File: src/rtl/window_gen.sv
// window_gen: 3x3 sliding-window generator over a raster pixel stream.
// Optional WINDOW_GEN_SOF_EN adds sof_in to resynchronise the counters.
module window_gen #(
  parameter int DATA_WIDTH  = 8,
  parameter int KERNEL_SIZE = 3,
  parameter int IMG_WIDTH   = 28,
  parameter int IMG_HEIGHT  = 28
) (
  input  logic                                        clk,
  input  logic                                        rst_n,
  input  logic                                        pixel_valid,
  input  logic [DATA_WIDTH-1:0]                       pixel_in,
`ifdef WINDOW_GEN_SOF_EN
  input  logic                                        sof_in,
`endif
  output logic                                        window_valid,
  output logic [DATA_WIDTH*KERNEL_SIZE*KERNEL_SIZE-1:0] window_out,
  output logic                                        frame_done
);

  localparam int K  = KERNEL_SIZE;
  localparam int NW = K * K;
  localparam int CW = (IMG_WIDTH > 1) ? $clog2(IMG_WIDTH) : 1;
  localparam int RW = (IMG_HEIGHT > 1) ? $clog2(IMG_HEIGHT) : 1;

  localparam logic [CW-1:0] COL_LAST = CW'(IMG_WIDTH - 1);
  localparam logic [RW-1:0] ROW_LAST = RW'(IMG_HEIGHT - 1);
  localparam logic [CW-1:0] COL_MIN  = CW'(K - 1);
  localparam logic [RW-1:0] ROW_MIN  = RW'(K - 1);

  typedef logic [DATA_WIDTH-1:0] pix_t;

  // position of the next pixel to be accepted
  logic [CW-1:0] col;
  logic [RW-1:0] row;

  // position actually used for the pixel on the bus this cycle
  logic [CW-1:0] col_cur;
  logic [RW-1:0] row_cur;

  logic          sof;
  logic          accept;
  logic          col_end;
  logic          frame_end;
  logic          win_hit;

  // two previous rows, indexed by column
  pix_t          lb_top [IMG_WIDTH];
  pix_t          lb_mid [IMG_WIDTH];

  // incoming column: top (row-2), middle (row-1), current pixel
  pix_t          new_col [K];

  // shifting 3x3 register window and its next value
  pix_t          win_q [NW];
  pix_t          win_d [NW];

  logic [DATA_WIDTH*NW-1:0] win_packed;

`ifdef WINDOW_GEN_SOF_EN
  assign sof = sof_in;
`else
  assign sof = 1'b0;
`endif

  assign accept = pixel_valid;

  // a start-of-frame pixel is forced to (row 0, col 0)
  always_comb begin
    col_cur   = col;
    row_cur   = row;
    if (sof) begin
      col_cur = '0;
      row_cur = '0;
    end
    col_end   = (col_cur == COL_LAST);
    frame_end = col_end && (row_cur == ROW_LAST);
    win_hit   = (row_cur >= ROW_MIN) && (col_cur >= COL_MIN);
  end

  // raster position counters, advanced only by accepted pixels
  always_ff @(posedge clk) begin
    if (!rst_n) begin
      col <= '0;
      row <= '0;
    end else if (accept) begin
      if (frame_end) begin
        col <= '0;
        row <= '0;
      end else if (col_end) begin
        col <= '0;
        row <= row_cur + RW'(1);
      end else begin
        col <= col_cur + CW'(1);
        row <= row_cur;
      end
    end
  end

  // column fetched from the line buffers at the current position
  always_comb begin
    new_col[0] = lb_top[col_cur];
    new_col[1] = lb_mid[col_cur];
    new_col[2] = pixel_in;
  end

  // line buffers push the current column down by one row
  always_ff @(posedge clk) begin
    if (accept) begin
      lb_top[col_cur] <= lb_mid[col_cur];
      lb_mid[col_cur] <= pixel_in;
    end
  end

  // next window: every row shifts left, new column enters on the right
  always_comb begin
    for (int i = 0; i < NW; i++) begin
      win_d[i] = '0;
    end
    for (int r = 0; r < K; r++) begin
      for (int c = 0; c < K - 1; c++) begin
        win_d[r*K+c] = win_q[r*K+c+1];
      end
      win_d[r*K+K-1] = new_col[r];
    end
  end

  // pack element i = 3*r + c into its output slice
  always_comb begin
    win_packed = '0;
    for (int i = 0; i < NW; i++) begin
      win_packed[(i+1)*DATA_WIDTH-1 -: DATA_WIDTH] = win_d[i];
    end
  end

  // register window shifts once per accepted pixel
  always_ff @(posedge clk) begin
    if (!rst_n) begin
      for (int i = 0; i < NW; i++) begin
        win_q[i] <= '0;
      end
    end else if (accept) begin
      for (int i = 0; i < NW; i++) begin
        win_q[i] <= win_d[i];
      end
    end
  end

  // publish complete windows only; output holds between windows
  always_ff @(posedge clk) begin
    if (!rst_n) begin
      window_valid <= 1'b0;
      frame_done   <= 1'b0;
      window_out   <= '0;
    end else begin
      window_valid <= accept && win_hit;
      frame_done   <= accept && frame_end;
      if (accept && win_hit) begin
        window_out <= win_packed;
      end
    end
  end

endmodule

File: config.mk
export PLATFORM = ihp-sg13g2
export DESIGN_NAME = window_gen
export DESIGN_NICKNAME = d
export VERILOG_FILES = /design/src/rtl/window_gen.sv
export SDC_FILE = /design/constraint.sdc
export NUM_CORES = 1
export LEC_CHECK = 0
export BUFFER_PORTS_ARGS = -buffer_cell sg13g2_buf_4
export CAP_MARGIN = 5
export CORE_UTILIZATION = 40
export CTS_BUF_LIST = sg13g2_buf_4 sg13g2_buf_8
export DETAILED_ROUTE_END_ITERATION = 12
export PLACE_DENSITY = 0.68
export SLEW_MARGIN = 20
export SYNTH_ARGS = -nofsm -noshare
export SYNTH_HDL_FRONTEND = slang
export SYNTH_SLANG_ARGS = --single-unit
export TNS_END_PERCENT = 100
File: constraint.sdc
create_clock -name clk -period 2.19 [get_ports clk]
set_input_delay 0.219 -clock clk [delete_from_list [all_inputs] [get_ports clk]]
set_output_delay 0.219 -clock clk [all_outputs]
set_load 0.05 [all_outputs]
==> impl_metrics.py, run 1 <==
metrics = {
    "run_status": {
        "status": "finished, violations left",
        "failed_checks": "max-fanout violations",
    },
    "drt": {
        "dr_wl_metal4_um": 2936,
        "first_pass_iters": 5,
        "drc": 0,
        "postRouteAntennaNets": 0,
        "vias": 19600,
        "drt_iter0_markers": 916,
        "wl_metal3_um": 44840,
        "wl_um": 98920,
        "post_drt_wl_per_cell_um": 29.45,
        "viasPerCell": 5.835,
        "wl_metal2_um": 51120,
    },
    "finish": {
        "final_nets": 3364,
        "postLayoutCoreUtil_pct": 45.90,
        "drive_gt1_share_pct": 7.889,
        "area_growth_pct": 13.52,
        "fin_area_um2": 57240,
        "n_fill_cell": 7194,
        "layoutNonFillerInstCount": 3359,
        "antenna_cells": 0,
    },
    "clock_tree": {
        "clkTransAtPathRegs_ns": 0.03,
        "htree_levels": 4,
        "cts_tree": "done",
        "cts_made_buffers": 91,
        "cts_max_path_buffers": 3,
        "cts_num_sinks": 585,
        "insertion_delay_ns": 0.37,
        "ctsRootBufferMaster": "buf_8",
    },
    "power": {
        "p_comb_share_pct": 8.3,
        "pwr-share-clk_pct": 25.5,
        "p_leak_nw": 4515,
        "p_int_mw": 19.31,
        "p_sw_mw": 4.089,
        "power_density_nw_per_um2": 408.9,
        "seq_power_share_pct": 66.3,
        "vdd_ir_drop_max_mv": 10.77,
        "p_sw_share_pct": 17.47,
    },
    "global_routing": {
        "grt_max_degree": 17,
        "antenna_found_initial": 0,
        "grt_pass1_vias": 20230,
        "grt_pass1_wl_um": 148700,
        "overflow": 0,
        "grt_usage_pct": 8.385,
    },
    "synth": {
        "yosys.area.top_type_share_pct": 56.83,
        "synth_area_leaders": "dfrbpq_1, mux2_1, a21oi_1",
        "yosysTopAreaCell": "dfrbpq_1",
        "yosys_warnings": 1,
        "postSynthRegisterBits": 585,
        "synth_cell_type_count": 37,
        "yosysSeqAreaShare_pct": 56.83,
        "syn_inst": 2529,
        "syn_area_um2": 50430,
        "syn_area_per_cell_um2": 19.94,
    },
    "setup_path": {
        "crit_top_cell": "buf_1",
        "arrival_ns": 2.19,
        "worstPathRequired_ns": 2.42,
        "critPathLaunchType": "flop",
        "r2r_slack_ns": 0.23,
        "end_kind": "flop",
        "timing_worst_setup_path_type": "flop to flop",
        "worstPathMaxFanout": 8,
        "crit_chain": "buf_1 -> buf_1 -> mux2_1 -> a22oi_1 -> nand3_1 -> a221oi_1 -> buf_4 -> buf_1 -> a21oi_1",
        "crit_slowest_cell": "dfrbpq_2",
        "critical-path-max-stage-delay_ns": 0.25,
    },
    "sta": {
        "drv_slew": 0,
        "skew_ns": 0.01248,
        "period_minus_slack_ns": 1.960,
        "drv_fanout": 1,
        "rsz0062_at_grt": "no",
        "setup_violations": 0,
        "setup_slack_ns": 0.2299,
        "max-slew-margin-rel_pct": 78.41,
        "worst_pin_slew_ns": 0.5414,
        "hold_violations": 0,
        "holdWs_ns": 0.07303,
        "fmax_ghz": 0.5102,
        "fin_crit_sh_pct": 89.50,
    },
    "place": {
        "post-place-ws_ns": -0.05507,
        "hpwl_um": 76780,
        "dpl_cell_area_um2": 54860,
        "dp_cells": 3256,
        "numPortBuffers": 84,
        "gp_congestion": 0.4921,
    },
    "die": {
        "die_area_um2": 152100,
        "taps": 0,
        "num_io_pins": 85,
        "coreArea_um2": 124700,
        "die_height_um": 390.1,
        "die_w_um": 390.1,
        "placementRows": 93,
        "start_util_pct": 40.44,
    },
    "min_path": {
        "min_path_type": "input port to flop",
    },
    "job": {
        "maxCapViolCount": 0,
    },
}
sequential cells by signal, summed over array words and instances, names as in the netlist, named ones only:
signal	count
lb_mid	224
lb_top	224
win_q	48
window_out	72
frame_done	1
window_valid	1
row	5
col	5
power by group through the flow:
stage	Clock, mW	Sequential (mW)	Combinational [mW]
2_1_floorplan	0	15.5	1.68
3_3_place_gp	0	15.6	1.88
3_5_place_dp	0	15.7	1.90
4_1_cts	6.00	15.5	1.91
5_1_grt	6.38	15.6	2.14
6_report	5.96	15.5	1.93
per-layer routing:
metal,up-vias,GRT usage (%),part of all wire (%)
Metal1,10190,-,-
Metal2,9061,20.29,52
Metal3,346,13.64,45
Metal4,2,0.2398,3.0
Metal5,-,0,0.020
layout by cell type, fill, tap and decap left out, types with 28 or more instances in the layout:
cell	instances
o21ai_1	240
a21oi_1	268
buf_1	279
nand2_1	327
nand3_1	40
buf_2	31
a22oi_1	45
nor2_1	181
mux4_1	28
buf_8	103
nand2b_1	110
dfrbpq_1	583
tiehi	585
mux2_1	304
buf_4	94
area by class of cell:
cell class / count / area, µm² / area share, %
flip-flops and latches: 585 / 28660 / 50.07
multi-input cells: 1659 / 18060 / 31.54
tie cells: 585 / 4246 / 7.417
repair buffers: 413 / 3861 / 6.745
clock buffers: 97 / 2288 / 3.997
inverters: 18 / 105.2 / 0.1838
clock inverters: 2 / 23.59 / 0.04121
worst max-delay path, delay by kind of cell (launching register included):
family / cells / cell delay [ns]
AO/OA/AOI/OAI: 3 / 0.37
buffers and inverters: 4 / 0.84
flip-flops: 1 / 0.25
multiplexers: 1 / 0.21
AND/OR/NAND/NOR: 1 / 0.15
metrics by stage:
step / TNS, ns / power [mW]
finish: 0 / 23.40
global route: 0 / 24.07
CTS: 0 / 23.43
detailed placement: -0.2245 / 17.56
global placement: -0.02165 / 17.53
floorplan: 0 / 17.23
what timing repair did:
item	CTS	global route
setup buffers	0	1
resized for setup	2	4
pin swaps	1	1
hold buffers	2	1
hold endpoints to repair	2	2
endpoints found under the setup margin	10	28
synthesized netlist by cell type:
cell and instances:
o21ai_1 240, nor2b_1 12, dfrbpq_1 585, nor2_1 181, a21oi_1 268, or2_1 8, nand2_1 327, or3_1 1
buf_8 46, xor2_1 3, buf_16 13, tiehi 1, nand2_2 6, nand3b_1 2, a21o_1 2, nand4_1 5
nand2b_1 110, nor4_1 1, buf_1 72, mux2_1 304, and2_1 20, a221oi_1 21, a22oi_1 45, inv_2 4
and3_1 3, nand3_1 40, buf_2 102, nor4_2 2, and4_1 1, xnor2_1 2, mux4_1 28, nor2b_2 3
inv_1 14, nor3_1 6, buf_4 33, nor3_2 1, nor2_2 17
cells by family after synthesis:
kind of cell | after synthesis | synth area share, %
muxes | 332 | 13.05
xor gates and xnor gates | 5 | 0.1439
AOI/OAI and AO/OA | 576 | 10.76
and+or+nand+nor | 746 | 11.84
buffers and inverters | 284 | 7.351
other | 1 | 0.01439
DFF | 585 | 56.83
worst paths after layout:
path	startpoint	to	depth (start not counted)
max	flop	lb_top[21][7]$_DFFE_PP_	9
min	pixel_valid	col[2]$_SDFFE_PN0P_	2
max reg2reg	flop	lb_top[21][7]$_DFFE_PP_	9
min reg2reg	lb_top[12][4]$_DFFE_PP_	lb_top[12][4]$_DFFE_PP_	2
Power figures use the tool's default switching activity.
==> run 2, diff against run 1 <==
CORE_ASPECT_RATIO = 0.7   (was default)
GPL_TIMING_DRIVEN = 0   (was default)
==> run 2 against run 1 <==
The flow still finishes with violations (max-fanout violations). Power grew 4.4%. Utilization grew 2.2 points. Design area grew 5.0%. Global-route usage grew 2.4 points. Sequential cell count is the same. Critical path depth grew 3. Sequential share of layout area shrank 2.4 points. Via count grew 6.0%. Clock power grew 2%. Routed wire length grew 31%. Maximum frequency shrank 10%. Register-to-register slack lost 0.22 ns. Critical path type unchanged. Highest routed layer unchanged. Largest cell class unchanged.
==> impl_metrics.py, run 2 (synthesis gave the netlist of run 1 again) <==
metrics = {
    "place": {
        "gp_congestion": 0.4943,
        "hpwl_um": 103800,
        "dpl_cell_area_um2": 57200,
        "numPortBuffers": 75,
    },
    "sta": {
        "fmax_ghz": 0.4579,
        "drv_slew": 0,
        "max-slew-margin-rel_pct": 80.48,
        "fin_crit_sh_pct": 99.73,
        "worst_pin_slew_ns": 0.4896,
        "rsz0062_at_grt": "no",
        "drv_fanout": 1,
        "skew_ns": 0.01707,
        "setup_violations": 0,
        "period_minus_slack_ns": 2.184,
        "hold_violations": 0,
    },
    "drt": {
        "first_pass_iters": 5,
        "drc": 0,
        "vias": 20770,
        "postRouteAntennaNets": 0,
        "wl_metal2_um": 54710,
        "drt_iter0_markers": 1172,
        "dr_wl_metal4_um": 3988,
        "post_drt_wl_per_cell_um": 37.15,
        "viasPerCell": 5.941,
        "wl_metal3_um": 70440,
        "wl_um": 129900,
    },
    "die": {
        "start_util_pct": 40.35,
        "num_io_pins": 85,
        "die_area_um2": 152500,
        "die_w_um": 459.4,
        "die_height_um": 332.1,
        "taps": 0,
        "coreArea_um2": 125000,
        "placementRows": 78,
    },
    "clock_tree": {
        "cts_max_path_buffers": 3,
        "cts_num_sinks": 585,
        "insertion_delay_ns": 0.37,
        "cts_made_buffers": 91,
        "ctsRootBufferMaster": "buf_8",
        "cts_tree": "done",
        "clkTransAtPathRegs_ns": 0.03,
        "ctsHoldBuffers": 0,
        "htree_levels": 4,
    },
    "min_path": {
        "hold_depth": 3,
        "hold_end": "lb_mid[4][0]$_DFFE_PP_",
        "hp-start": "pixel_in[0]",
        "min_path_type": "input port to flop",
    },
    "setup_path": {
        "worstPathMaxFanout": 8,
        "crit_top_cell": "buf_4",
        "critPathBufInv": 10,
        "critPathLaunchType": "flop",
        "critical-path-max-stage-delay_ns": 0.39,
        "r2r_slack_ns": 0.006,
        "r2r_cells": 12,
        "critPathTopFamily": "buffers and inverters",
        "end_kind": "flop",
        "timing_worst_setup_path_type": "flop to flop",
        "worstPathRequired_ns": 2.42,
        "crit_chain": "buf_8 -> buf_4 -> buf_2 -> buf_2 -> buf_4 -> buf_4 -> buf_2 -> a221oi_1 -> buf_8 -> buf_16 -> buf_4 -> a21oi_1",
        "crit_slowest_cell": "a221oi_1",
        "arrival_ns": 2.42,
        "r2r_end": "lb_top[12][2]$_DFFE_PP_",
    },
    "run_status": {
        "status": "finished, violations left",
        "failed_checks": "max-fanout violations",
    },
    "global_routing": {
        "grt_pass1_vias": 21710,
        "grt_max_degree": 17,
        "grt_pass1_wl_um": 182100,
        "overflow": 0,
        "grt_usage_pct": 10.80,
        "antenna_found_initial": 0,
    },
    "power": {
        "power_density_nw_per_um2": 406.3,
        "p_leak_nw": 4409,
        "vdd_ir_drop_max_mv": 11.55,
    },
    "finish": {
        "layout_commonest_cell": "tiehi",
        "drive_gt1_share_pct": 13.90,
        "final_nets": 3501,
        "fin_area_um2": 60110,
        "antenna_cells": 0,
        "area_growth_pct": 19.21,
        "largest_registers": "lb_mid: 224 flops, lb_top: 224 flops, window_out: 72 flops",
        "final_cell_mix": "tiehi, dfrbpq_1, nand2_1, mux2_1, a21oi_1",
        "postLayoutCoreUtil_pct": 48.11,
    },
    "job": {
        "maxCapViolCount": 0,
    },
}
[run 2: worst max path at each step]
stage | end | cells after the start | slack [ns]
5_1_grt | win_q[2][5]$_SDFFCE_PN0P_ | 14 | 0.002
6_report | lb_top[12][2]$_DFFE_PP_ | 12 | 0.006
2_1_floorplan | win_q[5][2]$_SDFFCE_PN0P_ | 9 | 0.88
4_1_cts | lb_top[25][0]$_DFFE_PP_ | 14 | 0.0007
3_3_place_gp | window_out[21]$_SDFFE_PN0P_ | 9 | 0.12
3_5_place_dp | window_out[18]$_SDFFE_PN0P_ | 15 | -1.48
[run 2: metal layers]
metal	global-route usage, %	vias up	share of wire (%)
Metal5	0.1984	-	0.58
Metal4	0.3127	37	3.1
Metal3	21.66	515	54
Metal2	20.75	9724	42
Metal1	-	10490	-
[run 2: layout make-up]
cell class	instances	area, µm²
Multi-Input combinational cell	1659	18090
Fill cell	7107	64850
Clock inverter	2	23.59
Buffer	266	3602
Sequential cell	585	28660
Timing Repair Buffer	284	3103
Tie cell	585	4246
Inverter	18	105.2
Clock buffer	97	2288
[run 2: stage by stage]
stage	setup TNS, ns	power (mW)	cells	setup slack, ns	hold WS (ns)
after detailed placement	-214.97	18.25	3388	-1.481	0.2751
after CTS	0	24.29	3496	0.0007110	0.1161
after floorplan	0	17.23	3113	0.8756	0.2600
final	0	24.43	3496	0.005889	0.1672
after global placement	0	17.99	3188	0.1243	0.2698
after global routing	0	24.96	3496	0.001895	0.1158
[run 2: repair_timing]
action,in CTS,in global routing
resized for setup,102,26
setup endpoints to repair,257,198
setup buffers,9,0
pin swaps,11,10
[run 2: worst reg2reg max path: stages, from the launching register on]
cell	delay, ns
dfrbpq_1	0.19
buf_8	0.10
buf_4	0.10
buf_2	0.17
buf_2	0.16
buf_4	0.13
buf_4	0.11
buf_2	0.19
a221oi_1	0.39
buf_8	0.19
buf_16	0.08
buf_4	0.14
a21oi_1	0.10
[run 2: report_power, final]
group	internal, mW	total (mW)	switching [mW]
logic	1.22	2.84	1.62
clock network	3.27	6.07	2.80
registers	15.3	15.5	0.252
total	19.8	24.4	4.67
==> run 3, diff against run 2 <==
PLACE_DENSITY = 0.63   (was 0.68)
==> run 3 against run 2 <==
Final cell count barely moved. Power barely moved. Critical endpoint is now lb_top[12][3]$_DFFE_PP_. Worst setup slack improved by 0.024 ns. First-iteration DRC count fell by 15%. Utilization barely moved. Highest routed layer unchanged. Worst hold slack improved by 0.0086 ns. Combinational power barely moved. Clock-buffer cell count did not move. The run still ends with max-fanout violations unresolved.
==> impl_metrics.py, run 3 (synthesis gave the netlist of run 1 again) <==
metrics = {
    "sta": {
        "setup_violations": 0,
        "holdWs_ns": 0.1758,
        "skew_ns": 0.01566,
        "period_minus_slack_ns": 2.160,
        "drv_fanout": 1,
        "fmax_ghz": 0.4629,
        "worst_pin_slew_ns": 0.4784,
        "fin_crit_sh_pct": 98.63,
        "hold_violations": 0,
        "drv_slew": 0,
        "max-slew-margin-rel_pct": 80.92,
    },
    "place": {
        "numPortBuffers": 75,
        "gp_congestion": 0.4889,
        "dpl_cell_area_um2": 57200,
        "hpwl_um": 105000,
    },
    "die": {
        "die_area_um2": 152500,
        "coreArea_um2": 125000,
        "num_io_pins": 85,
        "taps": 0,
        "placementRows": 78,
        "die_height_um": 332.1,
        "start_util_pct": 40.35,
        "die_w_um": 459.4,
    },
    "finish": {
        "final_nets": 3504,
        "largest_registers": "lb_mid: 224 flops, lb_top: 224 flops, window_out: 72 flops",
        "antenna_cells": 0,
        "area_growth_pct": 19.18,
        "postLayoutCoreUtil_pct": 48.09,
        "fin_area_um2": 60100,
        "layout_commonest_cell": "tiehi",
        "drive_gt1_share_pct": 13.83,
        "final_cell_mix": "tiehi, dfrbpq_1, nand2_1, mux2_1, a21oi_1",
    },
    "setup_path": {
        "crit_cells": 11,
        "end_kind": "flop",
        "critPathBufInv": 6,
        "critPathLaunchType": "flop",
        "crit_top_cell": "buf_2",
        "worstPathRequired_ns": 2.42,
        "critical-path-max-stage-delay_ns": 0.33,
        "worstPathMaxFanout": 8,
        "arrival_ns": 2.39,
        "timing_worst_setup_path_type": "flop to flop",
        "r2r_cells": 11,
        "critPathTopFamily": "buffers and inverters",
        "crit_chain": "buf_8 -> inv_2 -> buf_1 -> nor2_1 -> a22oi_1 -> nand4_1 -> and4_1 -> buf_2 -> buf_4 -> buf_2 -> a21oi_1",
        "crit_slowest_cell": "buf_1",
    },
    "clock_tree": {
        "cts_max_path_buffers": 3,
        "htree_levels": 4,
        "insertion_delay_ns": 0.37,
        "cts_num_sinks": 585,
        "cts_tree": "done",
        "cts_made_buffers": 91,
        "clkTransAtPathRegs_ns": 0.04,
        "ctsRootBufferMaster": "buf_8",
    },
    "drt": {
        "drc": 0,
        "drt_iter0_markers": 997,
        "viasPerCell": 5.913,
        "first_pass_iters": 5,
        "wl_metal3_um": 71750,
        "vias": 20690,
        "wl_metal2_um": 54890,
        "post_drt_wl_per_cell_um": 37.56,
        "wl_um": 131400,
        "dr_wl_metal4_um": 3598,
        "postRouteAntennaNets": 0,
    },
    "job": {
        "maxCapViolCount": 0,
    },
    "global_routing": {
        "grt_pass1_wl_um": 183500,
        "grt_max_degree": 17,
        "grt_usage_pct": 10.97,
        "overflow": 0,
        "antenna_found_initial": 0,
        "grt_pass1_vias": 21650,
    },
    "power": {
        "p_leak_nw": 4416,
        "power_density_nw_per_um2": 406.8,
        "vdd_ir_drop_max_mv": 13.79,
    },
    "min_path": {
        "hold_depth": 3,
        "hp-start": "pixel_in[0]",
        "min_path_type": "input port to flop",
    },
    "run_status": {
        "status": "finished, violations left",
        "failed_checks": "max-fanout violations",
    },
}
run 3: changes by cell type in the layout (fill, tap and decap cells not counted), sizes merged:
cell and change:
buf +3
run 3: layer usage:
metal	GRT usage, %	vias to the layer above	part of all wire [%]
Metal4	0.05392	49	2.7
Metal5	0.3055	-	0.89
Metal1	-	10490	-
Metal3	22.14	472	55
Metal2	21.04	9677	42
run 3: path summary, 6_finish.rpt:
check / end / slack, ns
setup / recovery: lb_top[12][3]$_DFFE_PP_ / 0.03
hold / removal: lb_mid[14][0]$_DFFE_PP_ / 0.18
setup reg to reg: lb_top[12][3]$_DFFE_PP_ / 0.03
hold reg to reg: lb_top[1][6]$_DFFE_PP_ / 0.28
run 3: stage by stage:
step                setup TNS, ns  power (mW)  setup slack [ns]  instances
finish                          0       24.45           0.02991       3499
global route             -0.01916       25.00         -0.009496       3499
CTS                             0       24.33          0.007784       3498
detailed placement        -210.59       18.27            -1.534       3388
global placement                0       18.03            0.1674       3188
floorplan                       0       17.23            0.8756       3113
run 3: worst register-to-register path: stages (launching register included):
cell and delay (ns):
dfrbpq_1 0.18, buf_8 0.09, inv_2 0.11, buf_1 0.33
nor2_1 0.20, a22oi_1 0.18, nand4_1 0.28, and4_1 0.16
buf_2 0.09, buf_4 0.11, buf_2 0.18, a21oi_1 0.12
run 3: area by class of cell:
type	instances	area, µm²
Clock buffer	97	2288
Clock inverter	2	23.59
Inverter	18	105.2
Buffer	266	3611
Multi-Input combinational cell	1659	18080
Tie cell	585	4246
Fill cell	7090	64870
Sequential cell	585	28660
Timing Repair Buffer	287	3081
run 3: where the power goes:
| group | total, mW | internal [mW] | switching [mW] |
|---|---|---|---|
| clock network | 6.09 | 3.27 | 2.82 |
| registers | 15.5 | 15.3 | 0.256 |
| logic | 2.84 | 1.21 | 1.63 |
run 3: timing repair:
item                       4_1_cts  5_1_grt
gates resized for setup        105       17
hold buffers                     0        0
setup endpoints to repair      256      162
setup buffers                   11        1
pin swaps                       10        3
